==> config.mk <==
export PLATFORM = asap7
export DESIGN_NAME = alu_nibble_sequencer
export DESIGN_NICKNAME = d
export VERILOG_FILES = /design/src/rtl/alu_pkg.sv /design/src/rtl/alu4bit.sv /design/src/rtl/alu_nibble_sequencer.sv
export SDC_FILE = /design/constraint.sdc
export NUM_CORES = 1
export LEC_CHECK = 0
export BUFFER_PORTS_ARGS = -buffer_cell BUFx2_ASAP7_75t_R
export CORE_ASPECT_RATIO = 0.7
export CORE_MARGIN = 1
export CORE_UTILIZATION = 42
export CORNER = TC
export CTS_BUF_LIST = BUFx2_ASAP7_75t_R BUFx4_ASAP7_75t_R BUFx8_ASAP7_75t_R
export DETAILED_ROUTE_END_ITERATION = 10
export PLACE_DENSITY_LB_ADDON = 0.12
export SLEW_MARGIN = 20
export SYNTH_ARGS = -nofsm -noshare
export SYNTH_HDL_FRONTEND = slang
export SYNTH_SLANG_ARGS = --single-unit
==> constraint.sdc <==
# times in ps, capacitances in fF
create_clock -name clk -period 670 [get_ports clk]
set_input_delay 33.5 -clock clk [delete_from_list [all_inputs] [get_ports clk]]
set_output_delay 33.5 -clock clk [all_outputs]
set_load 0.5 [all_outputs]
==> src/rtl/alu_pkg.sv <==
// rtl/alu_pkg.sv - op codes, sequencer states and slice width shared by alu_nibble_sequencer
package alu_pkg;

  localparam int NIBBLE_W = 4;

  localparam logic [2:0] OP_AND = 3'b000;
  localparam logic [2:0] OP_OR  = 3'b001;
  localparam logic [2:0] OP_ADD = 3'b010;
  localparam logic [2:0] OP_SUB = 3'b110;
  localparam logic [2:0] OP_SLT = 3'b111;

  typedef enum logic [1:0] {
    SEQ_IDLE   = 2'd0,
    SEQ_RUN    = 2'd1,
    SEQ_SLTFIX = 2'd2,
    SEQ_DONE   = 2'd3
  } seq_state_e;

  function automatic logic is_legal_op(input logic [2:0] op);
    return (op == OP_AND) || (op == OP_OR) || (op == OP_ADD) ||
           (op == OP_SUB) || (op == OP_SLT);
  endfunction

endpackage

==> src/rtl/alu4bit.sv <==
// rtl/alu4bit.sv - ALU4Bit: 4-bit AND/OR/ADD/LESS slice with b-invert, carry chain and signed set
module ALU4Bit (
  input  logic [3:0] i_a,
  input  logic [3:0] i_b,
  input  logic [2:0] i_op,
  input  logic       i_cin,
  input  logic       i_less,
  output logic [3:0] o_result,
  output logic       o_cout,
  output logic       o_overflow,
  output logic       o_set
);

  logic [3:0] w_b;
  logic [4:0] w_sum;
  logic       w_c3;

  assign w_b   = i_op[2] ? ~i_b : i_b;
  assign w_sum = {1'b0, i_a} + {1'b0, w_b} + {4'b0000, i_cin};
  assign w_c3  = i_a[3] ^ w_b[3] ^ w_sum[3];

  assign o_cout     = w_sum[4];
  assign o_overflow = w_c3 ^ w_sum[4];
  // set is overflow-corrected so SLT is a true signed compare
  assign o_set      = w_sum[3] ^ o_overflow;

  always_comb begin
    o_result = 4'b0000;
    case (i_op[1:0])
      2'b00:   o_result = i_a & w_b;
      2'b01:   o_result = i_a | w_b;
      2'b10:   o_result = w_sum[3:0];
      default: o_result = {3'b000, i_less};
    endcase
  end

endmodule

==> src/rtl/alu_nibble_sequencer.sv <==
// rtl/alu_nibble_sequencer.sv - runs W-bit ALU ops through one ALU4Bit slice, one nibble per clock
// Optional macro ALU_SEQ_ILLEGAL_OP_EN adds out_illegal and short-circuits unlisted op codes.
module alu_nibble_sequencer
  import alu_pkg::*;
#(
  parameter int NIBBLES = 4
) (
  input  logic                      clk,
  input  logic                      rst_n,
  input  logic                      in_valid,
  output logic                      in_ready,
  input  logic [NIBBLE_W*NIBBLES-1:0] in_a,
  input  logic [NIBBLE_W*NIBBLES-1:0] in_b,
  input  logic [2:0]                in_op,
  output logic                      out_valid,
  input  logic                      out_ready,
  output logic [NIBBLE_W*NIBBLES-1:0] out_result,
  output logic                      out_cout,
  output logic                      out_overflow,
  output logic                      out_zero,
  output logic                      busy
`ifdef ALU_SEQ_ILLEGAL_OP_EN
  ,
  output logic                      out_illegal
`endif
);

  localparam int W  = NIBBLE_W * NIBBLES;
  localparam int KW = (NIBBLES > 1) ? $clog2(NIBBLES) : 1;

  localparam logic [1:0] S_IDLE   = SEQ_IDLE;
  localparam logic [1:0] S_RUN    = SEQ_RUN;
  localparam logic [1:0] S_SLTFIX = SEQ_SLTFIX;
  localparam logic [1:0] S_DONE   = SEQ_DONE;

  logic [1:0]    r_state;
  logic [KW-1:0] r_k;
  logic [W-1:0]  r_a;
  logic [W-1:0]  r_b;
  logic [2:0]    r_op;
  logic          r_carry;
  logic          r_set;
  logic          r_cout_last;
  logic [W-1:0]  r_res;
  logic [W-1:0]  r_out_result;
  logic          r_out_cout;
  logic          r_out_ovf;
  logic          r_out_zero;
`ifdef ALU_SEQ_ILLEGAL_OP_EN
  logic          r_out_illegal;
`endif

  logic [KW-1:0] w_idx;
  logic [KW+1:0] w_base;
  logic          w_last;
  logic          w_cin;
  logic          w_less;
  logic [3:0]    w_sres;
  logic          w_cout;
  logic          w_ovf;
  logic          w_set;
  logic [W-1:0]  w_res_next;
  logic          w_addsub;

  // SLTFIX revisits nibble 0 regardless of where the index ended up
  assign w_idx    = (r_state == S_SLTFIX) ? '0 : r_k;
  assign w_base   = {w_idx, 2'b00};
  assign w_last   = (r_k == KW'(NIBBLES - 1));
  assign w_cin    = (r_state == S_SLTFIX) ? 1'b1 : ((r_k == '0) ? r_op[2] : r_carry);
  assign w_less   = (r_state == S_SLTFIX) & r_set;
  assign w_addsub = (r_op == OP_ADD) || (r_op == OP_SUB);

  ALU4Bit u_slice (
    .i_a        (r_a[w_base +: NIBBLE_W]),
    .i_b        (r_b[w_base +: NIBBLE_W]),
    .i_op       (r_op),
    .i_cin      (w_cin),
    .i_less     (w_less),
    .o_result   (w_sres),
    .o_cout     (w_cout),
    .o_overflow (w_ovf),
    .o_set      (w_set)
  );

  always_comb begin
    w_res_next = r_res;
    if (r_state == S_RUN || r_state == S_SLTFIX) begin
      w_res_next[w_base +: NIBBLE_W] = w_sres;
    end
  end

  always_ff @(posedge clk or negedge rst_n) begin
    if (!rst_n) begin
      r_state       <= S_IDLE;
      r_k           <= '0;
      r_a           <= '0;
      r_b           <= '0;
      r_op          <= '0;
      r_carry       <= 1'b0;
      r_set         <= 1'b0;
      r_cout_last   <= 1'b0;
      r_res         <= '0;
      r_out_result  <= '0;
      r_out_cout    <= 1'b0;
      r_out_ovf     <= 1'b0;
      r_out_zero    <= 1'b0;
`ifdef ALU_SEQ_ILLEGAL_OP_EN
      r_out_illegal <= 1'b0;
`endif
    end else begin
      case (r_state)
        S_IDLE: begin
          if (in_valid) begin
            r_a     <= in_a;
            r_b     <= in_b;
            r_op    <= in_op;
            r_k     <= '0;
            r_carry <= 1'b0;
            r_res   <= '0;
`ifdef ALU_SEQ_ILLEGAL_OP_EN
            if (!is_legal_op(in_op)) begin
              r_state       <= S_DONE;
              r_out_result  <= '0;
              r_out_cout    <= 1'b0;
              r_out_ovf     <= 1'b0;
              r_out_zero    <= 1'b1;
              r_out_illegal <= 1'b1;
            end else begin
              r_state <= S_RUN;
            end
`else
            r_state <= S_RUN;
`endif
          end
        end
        S_RUN: begin
          r_res   <= w_res_next;
          r_carry <= w_cout;
          r_k     <= r_k + 1'b1;
          if (w_last) begin
            r_set       <= w_set;
            r_cout_last <= w_cout;
            if (r_op == OP_SLT) begin
              r_state <= S_SLTFIX;
            end else begin
              r_state       <= S_DONE;
              r_out_result  <= w_res_next;
              r_out_cout    <= w_cout;
              r_out_ovf     <= w_ovf & w_addsub;
              r_out_zero    <= (w_res_next == '0);
`ifdef ALU_SEQ_ILLEGAL_OP_EN
              r_out_illegal <= 1'b0;
`endif
            end
          end
        end
        S_SLTFIX: begin
          r_res         <= w_res_next;
          r_state       <= S_DONE;
          r_out_result  <= w_res_next;
          r_out_cout    <= r_cout_last;
          r_out_ovf     <= 1'b0;
          r_out_zero    <= (w_res_next == '0);
`ifdef ALU_SEQ_ILLEGAL_OP_EN
          r_out_illegal <= 1'b0;
`endif
        end
        default: begin
          if (out_ready) begin
            r_state <= S_IDLE;
          end
        end
      endcase
    end
  end

  assign in_ready     = (r_state == S_IDLE);
  assign out_valid    = (r_state == S_DONE);
  assign busy         = (r_state != S_IDLE);
  assign out_result   = r_out_result;
  assign out_cout     = r_out_cout;
  assign out_overflow = r_out_ovf;
  assign out_zero     = r_out_zero;
`ifdef ALU_SEQ_ILLEGAL_OP_EN
  assign out_illegal  = r_out_illegal & out_valid;
`endif

endmodule

==> asap7_excerpts/config.mk <==
# Excerpt of asap7/config.mk
# The design's config.mk overrides what is set with ?=.
export DONT_USE_CELLS          = *x1p*_ASAP7* *xp*_ASAP7*
export DONT_USE_CELLS          += SDF* ICG*
export IO_PLACER_H             ?= M4
export IO_PLACER_V             ?= M5
export PLACE_DENSITY ?= 0.60
export MIN_ROUTING_LAYER       ?= M2
export MIN_CLK_ROUTING_LAYER   ?= M4
export MAX_ROUTING_LAYER       ?= M7
==> asap7_excerpts/tech.lef <==
# Excerpt of asap7/lef/asap7_tech_1x_201209.lef
LAYER M2
  TYPE ROUTING ;
  DIRECTION HORIZONTAL ;
  WIDTH 0.018 ;
  PITCH 0.045 0.036 ;
END M2
LAYER M3
  TYPE ROUTING ;
  DIRECTION VERTICAL ;
  PITCH 0.036 ;
  WIDTH 0.018 ;
END M3
LAYER M4
  TYPE ROUTING ;
  DIRECTION HORIZONTAL ;
  PITCH 0.048 ;
  WIDTH 0.024 ;
END M4
LAYER M5
  TYPE ROUTING ;
  DIRECTION VERTICAL ;
  PITCH 0.048 ;
  WIDTH 0.024 ;
END M5
LAYER M6
  TYPE ROUTING ;
  DIRECTION HORIZONTAL ;
  PITCH 0.064 ;
  WIDTH 0.032 ;
END M6
LAYER M7
  TYPE ROUTING ;
  DIRECTION VERTICAL ;
  PITCH 0.064 ;
  WIDTH 0.032 ;
  TYPE ROUTING ;
  DIRECTION VERTICAL ;
END M7
# Excerpt of asap7/lef/asap7sc7p5t_28_R_1x_220121a.lef
SITE asap7sc7p5t
  CLASS CORE ;
  SIZE 0.054 BY 0.270 ;
END asap7sc7p5t
==> asap7_excerpts/setRC.tcl <==
# Excerpt of asap7/setRC.tcl
# Resistance in kohm and capacitance in fF, per um of wire. Final timing uses extracted values instead.
set_layer_rc -layer M2 -resistance 4.62311E-02 -capacitance 1.84542E-01
set_layer_rc -layer M3 -resistance 3.63251E-02 -capacitance 1.53955E-01
set_layer_rc -layer M4 -resistance 2.03083E-02 -capacitance 1.89434E-01
set_layer_rc -layer M5 -resistance 1.93005E-02 -capacitance 1.71593E-01
set_layer_rc -layer M6 -resistance 1.18619E-02 -capacitance 1.76146E-01
set_layer_rc -layer M7 -resistance 1.25311E-02 -capacitance 1.47030E-01
set_wire_rc -signal -resistance 3.23151E-02 -capacitance 1.73323E-01
set_wire_rc -clock -resistance 5.13971E-02 -capacitance 1.44549E-01
==> asap7_excerpts/cells.lib <==
/* Parts of the Liberty data used for synthesis and timing (excerpt, values as in the source).
   Cells: for some kinds of gate, the type with the most instances after synthesis (run 1). Some
   cells of the worst setup path after synthesis (run 1) are included. Delay tables are given for
   some arcs of that path, cut to the rows and columns near its slews and loads. Where several
   tables fit an arc's edges, the slowest sets its delay; tables that set no delay on this path are
   left out. Units and nominal conditions, the same in each file, are given once. Other cells,
   attributes and tables are omitted. */
/* asap7/lib/NLDM/asap7sc7p5t_AO_RVT_TT_nldm_211120.lib.gz */
library (asap7sc7p5t_AO_RVT_TT_nldm_211120) {
  delay_model : table_lookup;
  capacitive_load_unit (1,ff);
  leakage_power_unit : "1pW";
  time_unit : "1ps";
  voltage_unit : "1V";
  nom_temperature : 25;
  nom_voltage : 0.7;
  operating_conditions (PVT_0P7V_25C) {
    process : 1;
    temperature : 25;
    voltage : 0.7;
  }
  cell (AO21x1_ASAP7_75t_R) {
    area : 0.08748;
    leakage_power () {
      value : 121.333;
    }
    pin (Y) {
      direction : output;
      function : "(A1 * A2) + (B)";
    }
    pin (A1) {
      direction : input;
      capacitance : 0.556025;
    }
    pin (A2) {
      direction : input;
      capacitance : 0.57002;
    }
    pin (B) {
      direction : input;
      capacitance : 0.570737;
    }
  }
}
/* asap7/lib/NLDM/asap7sc7p5t_INVBUF_RVT_TT_nldm_220122.lib.gz */
library (asap7sc7p5t_INVBUF_RVT_TT_nldm_211120) {
  lu_table_template (delay_template_7x7_x1) {
    variable_1 : input_net_transition;
    variable_2 : total_output_net_capacitance;
  }
  cell (BUFx2_ASAP7_75t_R) {
    area : 0.0729;
    pin (Y) {
      direction : output;
      function : "A";
      timing () {
        related_pin : "A";
        timing_sense : positive_unate;
        timing_type : combinational;
        cell_fall (delay_template_7x7_x1) {
          index_1 ("20, 40, 80");
          index_2 ("2.88, 5.76, 11.52");
          values ( \
            "26.8191, 32.0155, 41.7962", \
            "33.4216, 38.7057, 48.4234", \
            "42.5447, 48.1008, 57.9234" \
          );
        }
      }
    }
    pin (A) {
      direction : input;
      capacitance : 0.534279;
    }
  }
  cell (INVx1_ASAP7_75t_R) {
    area : 0.04374;
    leakage_power () {
      value : 51.1588;
    }
    pin (Y) {
      direction : output;
      function : "!A";
      timing () {
        related_pin : "A";
        timing_sense : negative_unate;
        timing_type : combinational;
        cell_rise (delay_template_7x7_x1) {
          index_1 ("10, 20, 40");
          index_2 ("0.72, 1.44, 2.88, 5.76");
          values ( \
            "8.69936, 11.6159, 17.3129, 28.738", \
            "11.5932, 15.2686, 21.1646, 32.4575", \
            "15.6899, 20.6986, 28.2361, 39.9619" \
          );
        }
      }
    }
    pin (A) {
      direction : input;
      capacitance : 0.619928;
    }
  }
}
/* asap7/lib/NLDM/asap7sc7p5t_SEQ_RVT_TT_nldm_220123.lib */
library (asap7sc7p5t_SEQ_RVT_TT_nldm_220123) {
  lu_table_template (delay_template_7x7) {
    variable_1 : input_net_transition;
    variable_2 : total_output_net_capacitance;
  }
  cell (DFFASRHQNx1_ASAP7_75t_R) {
    area : 0.37908;
    leakage_power () {
      value : 288.555;
    }
    pin (QN) {
      direction : output;
      function : "IQN";
      timing () {
        related_pin : "CLK";
        timing_sense : non_unate;
        timing_type : rising_edge;
        cell_fall (delay_template_7x7) {
          index_1 ("5, 10");
          index_2 ("1.44, 2.88, 5.76, 11.52");
          values ( \
            "58.133, 67.2161, 80.6453, 102.26", \
            "59.8579, 68.9454, 82.3745, 103.994" \
          );
        }
      }
    }
    pin (CLK) {
      direction : input;
      capacitance : 0.462899;
    }
    pin (D) {
      direction : input;
      capacitance : 0.561679;
    }
    pin (RESETN) {
      direction : input;
      capacitance : 0.73979;
    }
    pin (SETN) {
      direction : input;
      capacitance : 1.07945;
    }
    ff (IQN,IQNN) {
      clear : "!SETN";
      clocked_on : "CLK";
      next_state : "!D";
      preset : "!RESETN";
    }
  }
}
/* asap7/lib/NLDM/asap7sc7p5t_SIMPLE_RVT_TT_nldm_211120.lib.gz */
library (asap7sc7p5t_SIMPLE_RVT_TT_nldm_211120) {
  lu_table_template (delay_template_7x7_x1) {
    variable_1 : input_net_transition;
    variable_2 : total_output_net_capacitance;
  }
  cell (AND2x2_ASAP7_75t_R) {
    area : 0.08748;
    leakage_power () {
      value : 149.786;
    }
    pin (Y) {
      direction : output;
      function : "(A * B)";
    }
    pin (A) {
      direction : input;
      capacitance : 0.483326;
    }
    pin (B) {
      direction : input;
      capacitance : 0.526322;
    }
  }
  cell (FAx1_ASAP7_75t_R) {
    area : 0.20412;
    pin (CON) {
      direction : output;
      function : "(!A * !B) + (!A * !CI) + (!B * !CI)";
      timing () {
        related_pin : "A";
        timing_sense : negative_unate;
        timing_type : combinational;
        when : "(!B * CI)";
        cell_fall (delay_template_7x7_x1) {
          index_1 ("10, 20, 40, 80");
          index_2 ("0.72, 1.44, 2.88, 5.76");
          values ( \
            "16.1809, 20.398, 28.7557, 45.3669", \
            "18.7123, 22.9261, 31.3277, 47.9456", \
            "22.7985, 27.4998, 36.1978, 52.8361", \
            "28.7793, 34.4601, 44.5073, 62.4114" \
          );
        }
      }
    }
    pin (SN) {
      direction : output;
      function : "(A * B * !CI) + (A * !B * CI) + (!A * B * CI) + (!A * !B * !CI)";
    }
    pin (A) {
      direction : input;
      capacitance : 1.82696;
    }
    pin (B) {
      direction : input;
      capacitance : 1.99671;
    }
    pin (CI) {
      direction : input;
      capacitance : 1.49446;
    }
  }
  cell (NAND2x1_ASAP7_75t_R) {
    area : 0.08748;
    pin (Y) {
      direction : output;
      function : "(!A) + (!B)";
      timing () {
        related_pin : "A";
        timing_sense : negative_unate;
        timing_type : combinational;
        cell_rise (delay_template_7x7_x1) {
          index_1 ("10, 20");
          index_2 ("1.44, 2.88");
          values ( \
            "15.154, 20.9162", \
            "18.7545, 24.5881" \
          );
        }
      }
    }
    pin (A) {
      direction : input;
      capacitance : 0.990183;
    }
    pin (B) {
      direction : input;
      capacitance : 0.990331;
    }
  }
  cell (NOR2x1_ASAP7_75t_R) {
    area : 0.08748;
    leakage_power () {
      value : 82.0628;
    }
    pin (Y) {
      direction : output;
      function : "(!A * !B)";
    }
    pin (A) {
      direction : input;
      capacitance : 1.00136;
    }
    pin (B) {
      direction : input;
      capacitance : 1.01718;
    }
  }
  cell (OR3x1_ASAP7_75t_R) {
    area : 0.08748;
    pin (Y) {
      direction : output;
      function : "(A) + (B) + (C)";
      timing () {
        related_pin : "C";
        timing_sense : positive_unate;
        timing_type : combinational;
        cell_rise (delay_template_7x7_x1) {
          index_1 ("20, 40");
          index_2 ("0.72, 1.44, 2.88");
          values ( \
            "19.1532, 22.2542, 28.1275", \
            "23.645, 26.787, 32.7036" \
          );
        }
      }
    }
    pin (A) {
      direction : input;
      capacitance : 0.591509;
    }
    pin (B) {
      direction : input;
      capacitance : 0.553062;
    }
    pin (C) {
      direction : input;
      capacitance : 0.553348;
    }
  }
}
# --- Cells and area after synthesis (run 1), for the excerpt's cell types ---
synth_cells_by_type:
  columns: ["cell_type", "count", "total_area_um2"]
  rows:
  - ["DFFASRHQNx1", 77, 29.189]
  - ["AO21x1", 70, 6.124]
  - ["NOR2x1", 46, 4.024]
  - ["INVx1", 36, 1.575]
  - ["AND2x2", 27, 2.362]
  - ["BUFx2", 26, 1.895]
  - ["NAND2x1", 20, 1.750]
  - ["OR3x1", 16, 1.400]
  - ["FAx1", 3, 0.612]
  - ["types not in the excerpt (27)", 130, 16.082]
  - ["all cells", 451, 65.012]

# --- Slew, load and delay along the worst setup path after synthesis (run 1) ---
# Ideal clock, no wire load.
synth_launch:
  path_kind: "flip-flop to flip-flop"
  launch_clk_at_ps: 0.0
synth_arcs:
  columns: ["cell_type", "pins", "edges", "input_slew_ps", "fanout", "load_cap_fF", "arc_delay_ps"]
  rows:
  - ["DFFASRHQNx1", "CLK to QN", "rise to fall", 0.0, 5, 3.35, 67.7]
  - ["BUFx2", "A to Y", "fall to fall", 41.1, 10, 6.51, 40.2]
  - ["AND2x2", "B to Y", "fall to fall", 26.7, 1, 0.57, 24.6]
  - ["AO21x1", "B to Y", "fall to fall", 7.6, 1, 0.52, 20.6]
  - ["OR2x2", "B to Y", "fall to fall", 9.0, 2, 1.75, 24.6]
  - ["AO21x1", "A1 to Y", "fall to fall", 12.4, 2, 2.06, 27.3]
  - ["NAND2x1", "A to Y", "fall to rise", 18.7, 1, 1.82, 19.8]
  - ["FAx1", "A to CON", "rise to fall", 24.2, 2, 2.09, 27.7]
  - ["MAJx2", "A to Y", "fall to fall", 40.1, 1, 0.96, 35.5]
  - ["MAJx2", "C to Y", "fall to fall", 11.3, 2, 1.11, 28.3]
  - ["INVx1", "A to Y", "fall to rise", 11.6, 1, 1.82, 13.7]
  - ["FAx1", "A to SN", "rise to rise", 19.0, 1, 0.54, 35.3]
  - ["OR3x1", "C to Y", "rise to rise", 31.8, 1, 0.59, 21.3]
  - ["AND4x1", "A to Y", "rise to rise", 9.3, 4, 3.12, 39.5]
  - ["AO31x2", "A3 to Y", "rise to rise", 34.9, 3, 2.52, 28.9]
  - ["AND4x1", "B to Y", "rise to rise", 17.8, 1, 0.47, 29.3]
  - ["AND5x1", "D to Y", "rise to rise", 12.7, 1, 0.57, 40.5]
  - ["AO21x2", "A2 to Y", "rise to rise", 15.5, 1, 0.56, 21.3]
synth_path_end:
  t_arrival_ps: 546.2
  required_ps: 651.3
  path_slack_ps: 105.1

==> results_dict.tcl, run 1 <==
set metrics [dict create \
    ys_top_cells_by_area "DFFASRHQNx1 (45%), AO21x1 (9.4%), NOR2x1 (6.2%)" \
    io_pins 61 \
    drive_gt1_share_pct 35.5 \
    wl_m4_um 162 \
    ir_drop_v 0.00334 \
    startpoint_type "flop" \
    finalSetupViolCount 0 \
    layout_worst_path_cycle_share_pct 90.9 \
    clkTransAtPathRegs_ps 25 \
    avgSynthCellArea_um2 0.144 \
    p_clk_share_pct 8.5 \
    die_h_um 12.4 \
    setup_tns_ps 0 \
    status "finished clean" \
    post_cts_resized 0 \
    period_minus_slack_ps 609 \
    p_switching_w 0.000458 \
    cts_buffers 9 \
    worstSkewPairLatency_ps 66 \
    clock_path_buffers 2 \
    dp_hpwl_mm 1.02 \
    drv_cap 0 \
    nFillCells 820 \
    dieWidth_um 16.9 \
    finalNetCount 679 \
    powerDensity_nw_per_um2 12900 \
    avgRoutedWirePerCell_um 1.98 \
    ys_seq_area_share_pct 44.9 \
    cts_tree "built" \
    ys_seq_elements 77 \
    grt_pass1_vias 4533 \
    ys_types 36 \
    yosys.area.top_type_share_pct 44.9 \
    synth.largest_area_cell "DFFASRHQNx1" \
    p_leak_nw 51.5 \
    rows 38 \
    syn_inst 451 \
    worstPathArrival_ps 660 \
    m2_length_um 616 \
    grt_max_degree 78 \
    sw_frac_of_total_pct 44.5 \
    routed_wl_mm 1.42 \
    port_buffers 60 \
    ant_nets 0 \
    synthArstFlopShare_pct 100 \
    netlist_top_cells_count "DFFASRHQNx1 (77), AO21x1 (70), NOR2x1 (46)" \
    drv_slew 0 \
    grt.total_usage_pct 8.46 \
    synth_warnings 1 \
    gp_congestion 0.562 \
    min_path_type "in2reg" \
    slowest_delay_ps 77 \
    grt_pass1_wl_mm 2.23 \
    overflow 0 \
    firstDrtPassIters 3 \
    die_area_um2 209 \
    clock_sinks 77 \
    end_kind "flop" \
    crit_path_max_fanout 16 \
    rsz0062_at_grt "no" \
    drt-vias-per-instance 6.93 \
    ys.flop_type "DFFASRHQNx1" \
    cts-htree-levels 3 \
    internal_power_w 0.000571 \
    worstMarginPinSlew_ps 184 \
    combPwrFrac_pct 64.6 \
    relSlewSlack_pct 42.6 \
    cts-root-buf "BUFx4" \
    syn2layout_area_growth_pct 22.7 \
    regToRegSetupSlack_ps 61 \
    core_um2 152 \
    cp.required_ps 721 \
    holdWs_ps 3.57 \
    drtIter0Drc 104 \
    synth_most_common_cell "DFFASRHQNx1" \
    initial_core_util_pct 42.8 \
    vias 4974 \
    pwr-share-seq_pct 27.0 \
    drc_errors 0 \
    critPathSlowestCell "DFFASRHQNx1" \
    critPathKind "reg2reg" \
    path_cells "BUFx3 > OA21x2 > AO221x1 > AO21x1 > NAND2x1 > FAx1 > MAJx2 > MAJx2 > INVx1 > FAx1 > OR3x1 > AND4x1 > AO31x2 > AND4x1 > AND5x1 > AO21x2" \
    hold_viol 0 \
    fmax_ghz 1.64 \
    n_antenna_cell 0 \
    finClkSkew_ps 5.44 \
    netlist_area_um2 65.0 \
    wl_m3_um 605 \
]
==> per-layer routing <==
layer | up-vias | share of wire (%) | global-route usage (%)
M7 | - | 0 | 0
M6 | 0 | 0 | 0
M5 | 0 | 2.7 | 2.45
M4 | 40 | 11 | 3.19
M3 | 310 | 42 | 14.2
M2 | 2771 | 43 | 22.1
M1 | 1853 | - | -
==> sequential cells by signal (all words and copies together), names as in the netlist <==
register / count
out_cout: 1
out_overflow: 1
out_result: 16
out_zero: 1
r_a: 16
r_b: 16
r_carry: 1
r_cout_last: 1
r_k: 2
r_op: 3
r_res: 16
r_set: 1
r_state: 2
==> path summary, 6_finish.rpt <==
kind                                              from                         end  cells after the start
worst min-delay path                           in_b[3]          r_b[3]$_DFFE_PN0P_                      3
worst min register to register   r_res[12]$_DFFE_PN0P_       r_res[12]$_DFFE_PN0P_                      1
worst max register to register  r_state[1]$_DFFE_PN0P_        out_zero$_DFFE_PN0P_                     16
worst max-delay path            r_state[1]$_DFFE_PN0P_        out_zero$_DFFE_PN0P_                     16
max in group asynchronous                        rst_n         r_b[10]$_DFFE_PN0P_                      5
min in group asynchronous                        rst_n  out_result[11]$_DFFE_PN0P_                      4
==> power by group through the flow <==
| stage | combinational, W | clock, W | sequential [W] |
|---|---|---|---|
| after global placement | 0.000647 | 0 | 0.000282 |
| after detailed placement | 0.000652 | 0 | 0.000282 |
| final | 0.000664 | 0.0000872 | 0.000277 |
| after global routing | 0.000695 | 0.0000930 | 0.000282 |
| after floorplan | 0.000585 | 0 | 0.000268 |
| after CTS | 0.000659 | 0.0000887 | 0.000278 |
==> worst max-delay path, delay by kind of cell, from the launching register on <==
family                     cells  cell delay [ps]
buffers and inverters          2               56
adders and majority gates      4              135
and+or+nand+nor                5              158
AOI/OAI and AO/OA              5              166
DFF                            1               77
==> per-stage QoR <==
| stage | cells | setup slack (ps) | instance area, um2 | power [W] | utilization, % |
|---|---|---|---|---|---|
| after detailed placement | 643 | 71.4 | 73.4 | 0.000934 | 48.3 |
| final | 718 | 61.1 | 79.8 | 0.00103 | 52.6 |
| after global routing | 718 | 44.3 | 79.8 | 0.00107 | 52.6 |
| after global placement | 643 | 78.2 | 73.4 | 0.000929 | 48.3 |
| after floorplan | 527 | 105 | 68.3 | 0.000853 | - |
| after CTS | 699 | 65.3 | 78.0 | 0.00103 | 51.4 |
==> logic make-up (layout without fill, tap and decap cells) <==
logic type,Yosys count,in the layout,share of synthesized area [%]
buffers and inverters,68,183,6.35
and+or+nand+nor,138,138,19.2
DFF,77,77,44.9
adders and majority gates,7,7,1.75
other,1,77,0.0673
AOI/OAI and AO/OA,160,160,27.7
==> cell type report <==
type,instances,area (um2),share of cell area (%)
multi-input cells,305,31.7,39.7
flip-flops and latches,77,29.2,36.6
repair buffers,128,9.90,12.4
tie cells,77,3.37,4.22
well taps,76,2.22,2.78
inverters,39,1.79,2.25
clock buffers,11,1.27,1.59
clock inverters,5,0.408,0.512
==> repair_timing <==
action,in CTS,in global routing
hold buffers,40,17
endpoints found under the hold margin,36,34
setup endpoints to repair,0,0
setup buffers,0,0
==> layout by cell type, fill, tap and decap left out, types with 3 or more instances in the layout <==
cell / synthesis / routed
AND3x1: 11 / 11
BUFx3: 0 / 9
AO221x1: 5 / 5
OR2x2: 5 / 5
AOI21x1: 3 / 3
AO22x1: 5 / 5
AO21x1: 70 / 70
BUFx2: 26 / 117
OAI21x1: 10 / 10
AND2x2: 27 / 27
AND4x1: 4 / 4
INVx1: 36 / 36
MAJx2: 4 / 4
AOI22x1: 4 / 4
OA211x2: 13 / 13
OR3x1: 16 / 16
TIEHIx1: 1 / 77
FAx1: 3 / 3
OA21x2: 21 / 21
INVx2: 2 / 3
OAI22x1: 18 / 18
BUFx4: 0 / 9
NOR2x1: 46 / 46
DFFASRHQNx1: 77 / 77
AO31x2: 6 / 6
OR4x1: 3 / 3
NAND2x1: 20 / 20
Note: power is estimated with default switching activity, not from simulation.
==> run 2: changes to the inputs <==
Settings changed: CAP_MARGIN set to 20, CORE_ASPECT_RATIO 0.7 to not set.
==> results_dict.tcl, run 2 (same netlist as run 1, synthesis figures left out) <==
set metrics [dict create \
    status "finished clean" \
    vias 4766 \
    worstMarginPinSlew_ps 174 \
    finClkSkew_ps 4.52 \
    cts_setup_buffers 0 \
    cts_buffers 9 \
    ir_drop_v 0.00288 \
    io_pins 61 \
    core_um2 150 \
    drv_slew 0 \
    drtIter0Drc 148 \
    crit_path_end "out_zero$_DFFE_PN0P_" \
    n_antenna_cell 0 \
    r2r_start "r_k[0]$_DFFE_PN0P_" \
    crit_start "r_k[0]$_DFFE_PN0P_" \
    rr_worst_depth 17 \
    dpl-instance-area_um2 73.8 \
    dieWidth_um 14.4 \
    gp_congestion 0.565 \
    startpoint_type "flop" \
    port_buffers 60 \
    initial_core_util_pct 43.3 \
    r2r-end "out_zero$_DFFE_PN0P_" \
    worstPathArrival_ps 640 \
    setup_tns_ps 0 \
    die_area_um2 209 \
    min_path_type "in2reg" \
    critPathKind "reg2reg" \
    worstSkewPairLatency_ps 64 \
    routed_wl_mm 1.36 \
    hold_viol 0 \
    grt.total_usage_pct 8.13 \
    nFillCells 850 \
    grt_pass1_vias 4512 \
    mostFrequentLayoutCells "BUFx2 (111), DFFASRHQNx1 (77), TIEHIx1 (77)" \
    die_h_um 14.4 \
    p_leak_nw 52.5 \
    final_common_cell "BUFx2" \
    avgRoutedWirePerCell_um 1.88 \
    period_minus_slack_ps 593 \
    overflow 0 \
    dp_hpwl_um 978 \
    post-route-util_pct 53.3 \
    holdWs_ps 4.04 \
    drt-vias-per-instance 6.59 \
    syn2layout_area_growth_pct 23.1 \
    clock_sinks 77 \
    drv_cap 0 \
    drc_errors 0 \
    rsz0062_at_grt "no" \
    cts-htree-levels 3 \
    layout_worst_path_cycle_share_pct 88.6 \
    finalSetupViolCount 0 \
    rows 45 \
    relSlewSlack_pct 45.8 \
    finish.instance_area_um2 80.0 \
    finalNetCount 670 \
    end_kind "flop" \
    cp.required_ps 717 \
    crit_path_max_fanout 23 \
    grt_pass1_wl_mm 2.20 \
    firstDrtPassIters 4 \
    clock_path_buffers 2 \
    cts-root-buf "BUFx4" \
    ant_nets 0 \
    fmax_ghz 1.69 \
    powerDensity_nw_per_um2 12800 \
    drive_gt1_share_pct 34.6 \
    regToRegSetupSlack_ps 77 \
    cts_tree "built" \
    grt_max_degree 78 \
    clkTransAtPathRegs_ps 24 \
]
run 2: routing by layer:
layer	up-vias	wire length, um	GRT usage (%)
M1	1834	-	-
M2	2670	505	17.5
M3	220	708	17.1
M4	42	100	2.58
M5	0	41	2.36
M6	0	0	0
M7	-	0	0
run 2: timing repair:
| action | 4_1_cts | 5_1_grt |
|---|---|---|
| hold buffers | 36 | 10 |
| gates resized for setup | 0 | 0 |
| endpoints found under the hold margin | 36 | 15 |
run 2: how the worst min path moves through the flow:
stage | slack [ps] | depth (start not counted) | to | startpoint
final | 4 | 3 | r_a[0]$_DFFE_PN0P_ | in_a[0]
after global routing | 0.1 | 3 | r_b[3]$_DFFE_PN0P_ | in_b[3]
after CTS | 2 | 3 | r_b[10]$_DFFE_PN0P_ | in_b[10]
after detailed placement | 56 | 1 | r_res[5]$_DFFE_PN0P_ | r_res[5]$_DFFE_PN0P_
after global placement | 57 | 1 | r_res[5]$_DFFE_PN0P_ | r_res[5]$_DFFE_PN0P_
after floorplan | 12 | 0 | out_cout$_DFFE_PN0P_ | rst_n
run 2: cell type report:
| type | instances | area [um2] | share of cell area (%) |
|---|---|---|---|
| multi-input cells | 305 | 31.7 | 39.6 |
| flip-flops and latches | 77 | 29.2 | 36.5 |
| repair buffers | 119 | 9.86 | 12.3 |
| tie cells | 77 | 3.37 | 4.21 |
| well taps | 90 | 2.62 | 3.28 |
| inverters | 39 | 1.79 | 2.24 |
| clock buffers | 15 | 1.46 | 1.82 |
| clock inverters | 1 | 0.0729 | 0.0911 |
run 2: where the power goes:
part	switching [W]	leakage, nW	internal [W]	total [W]
sequential	0.0000493	13.2	0.000228	0.000278
combinational	0.000353	37.6	0.000310	0.000662
clock	0.0000445	1.73	0.0000369	0.0000814
run 2: critical path, stage by stage, from the launching register on:
cell	delay (ps)
DFFASRHQNx1	61
BUFx6f	31
INVx2	30
AND2x2	30
AO221x1	33
AO21x1	30
NAND2x1	21
FAx1	29
MAJx2	36
MAJx2	29
INVx1	14
FAx1	37
OR3x1	22
AND4x1	41
AO31x2	31
AND4x1	32
AND5x1	42
AO21x2	22
run 2: stage by stage:
step | std cells | power [W] | worst slack, ps
after floorplan | 527 | 0.000853 | 105
after global placement | 657 | 0.000929 | 93.6
after detailed placement | 657 | 0.000934 | 85.2
after CTS | 709 | 0.00102 | 78.5
after global routing | 723 | 0.00106 | 59.3
final | 723 | 0.00102 | 76.7
==> run 3: changes to the inputs <==
Settings changed: CELL_PAD_IN_SITES_DETAIL_PLACEMENT set to 0, CELL_PAD_IN_SITES_GLOBAL_PLACEMENT set to 1.
==> results_dict.tcl, run 3 (same netlist as run 1, synthesis figures left out) <==
set metrics [dict create \
    final_common_cell "BUFx2" \
    drt-vias-per-instance 6.51 \
    io_pins 61 \
    r2r_start "r_state[0]$_DFFE_PN0P_" \
    period_minus_slack_ps 598 \
    internal_power_w 0.000564 \
    drc_errors 0 \
    grt_max_degree 78 \
    p_switching_w 0.000450 \
    grt_pass1_wl_mm 2.18 \
    cts_buffers 9 \
    port_buffers 60 \
    stdcell_count 744 \
    r2r-end "out_zero$_DFFE_PN0P_" \
    dieWidth_um 14.4 \
    grt_pass1_vias 4428 \
    startpoint_type "flop" \
    gp_congestion 0.552 \
    syn2layout_area_growth_pct 24.5 \
    grt.total_usage_pct 8.11 \
    ir_drop_v 0.00248 \
    drv_slew 0 \
    finalPower_w 0.00101 \
    sw_frac_of_total_pct 44.4 \
    cp.required_ps 718 \
    min_path_type "in2reg" \
    finalSetupViolCount 0 \
    overflow 0 \
    pwr-share-seq_pct 27.6 \
    dp_hpwl_um 985 \
    die_area_um2 209 \
    core_um2 150 \
    critPathKind "reg2reg" \
    drive_gt1_share_pct 36.7 \
    ant_nets 0 \
    mostFrequentLayoutCells "BUFx2 (131), DFFASRHQNx1 (77), TIEHIx1 (77)" \
    crit_path_end "out_zero$_DFFE_PN0P_" \
    n_antenna_cell 0 \
    p_leak_nw 52.2 \
    initial_core_util_pct 43.3 \
    fmax_ghz 1.67 \
    finClkSkew_ps 4.48 \
    vias 4842 \
    worstMarginPinSlew_ps 191 \
    drtIter0Drc 139 \
    ctsHoldBuffers 38 \
    dp.cells 655 \
    finalNetCount 691 \
    post_cts_resized 0 \
    regToRegSetupSlack_ps 72 \
    powerDensity_nw_per_um2 12500 \
    crit_start "r_state[0]$_DFFE_PN0P_" \
    worstSkewPairLatency_ps 65 \
    combPwrFrac_pct 64.6 \
    cts-htree-levels 3 \
    worstPathArrival_ps 646 \
    firstDrtPassIters 4 \
    clock_sinks 77 \
    end_kind "flop" \
    layout_worst_path_cycle_share_pct 89.2 \
    setup_tns_ps 0 \
    die_h_um 14.4 \
    relSlewSlack_pct 40.3 \
    dpl-instance-area_um2 73.6 \
    status "finished clean" \
    rsz0062_at_grt "no" \
    cts-root-buf "BUFx4" \
    cts_setup_buffers 0 \
    cts_tree "built" \
    clkTransAtPathRegs_ps 25 \
    rr_worst_depth 16 \
    hold_viol 0 \
    clock_path_buffers 2 \
    drv_cap 0 \
    crit_path_max_fanout 12 \
    rows 45 \
    p_clk_share_pct 7.8 \
    finish.instance_area_um2 81.0 \
    avgRoutedWirePerCell_um 1.83 \
    routed_wl_mm 1.36 \
]
run 3: cell types whose count changed in the layout (fill, tap and decap cells not counted), sizes merged:
cell and change:
BUF +16, INV +5
run 3: critical path: stages, from the launching register on:
cell and delay [ps]:
DFFASRHQNx1 63, INVx1 38, OA21x2 51, AO221x1 41, AO21x1 29, NAND2x1 21
FAx1 29, MAJx2 36, MAJx2 29, INVx1 14, FAx1 38, OR3x1 22
AND4x1 42, AO31x2 31, AND4x1 30, AND5x1 41, AO21x2 22
run 3: power groups by stage:
| stage | logic (W) | clock network [W] | registers [W] |
|---|---|---|---|
| finish | 0.000654 | 0.0000793 | 0.000280 |
| global route | 0.000688 | 0.0000857 | 0.000285 |
| CTS | 0.000649 | 0.0000805 | 0.000281 |
| floorplan | 0.000585 | 0 | 0.000268 |
| global placement | 0.000639 | 0 | 0.000286 |
| detailed placement | 0.000644 | 0 | 0.000285 |
run 3: layout make-up:
cell class | count | area (um2)
clock buffer | 10 | 0.991
clock inverter | 6 | 0.467
fill | 830 | 69.3
inverter | 39 | 1.79
multi-input combinational | 305 | 31.7
sequential | 77 | 29.2
tap | 90 | 2.62
tie | 77 | 3.37
timing repair buffer | 140 | 10.9
run 3: how the worst min path moves through the flow:
stage / startpoint / endpoint / cells past startpoint
floorplan: rst_n / out_cout$_DFFE_PN0P_ / 0
global placement: r_res[5]$_DFFE_PN0P_ / r_res[5]$_DFFE_PN0P_ / 1
detailed placement: r_res[8]$_DFFE_PN0P_ / r_res[8]$_DFFE_PN0P_ / 1
CTS: in_a[2] / r_a[2]$_DFFE_PN0P_ / 3
global route: in_b[5] / r_b[5]$_DFFE_PN0P_ / 3
finish: in_b[0] / r_b[0]$_DFFE_PN0P_ / 3
run 3: through the flow:
| stage | utilization (%) | setup slack (ps) | hold WS (ps) |
|---|---|---|---|
| global route | 53.9 | 53.5 | 0.0279 |
| finish | 53.9 | 72.3 | 4.96 |
| CTS | 51.8 | 74.8 | 0.0729 |
| detailed placement | 49.0 | 81.3 | 56.6 |
| global placement | 49.0 | 91.1 | 57.0 |
| floorplan | - | 105 | 12.3 |
run 3: per-layer routing:
layer,routed length (um),GRT usage (%)
M2,517,17.5
M3,715,16.8
M4,78,2.13
M5,49,3.26
M6,0,0
M7,0,0
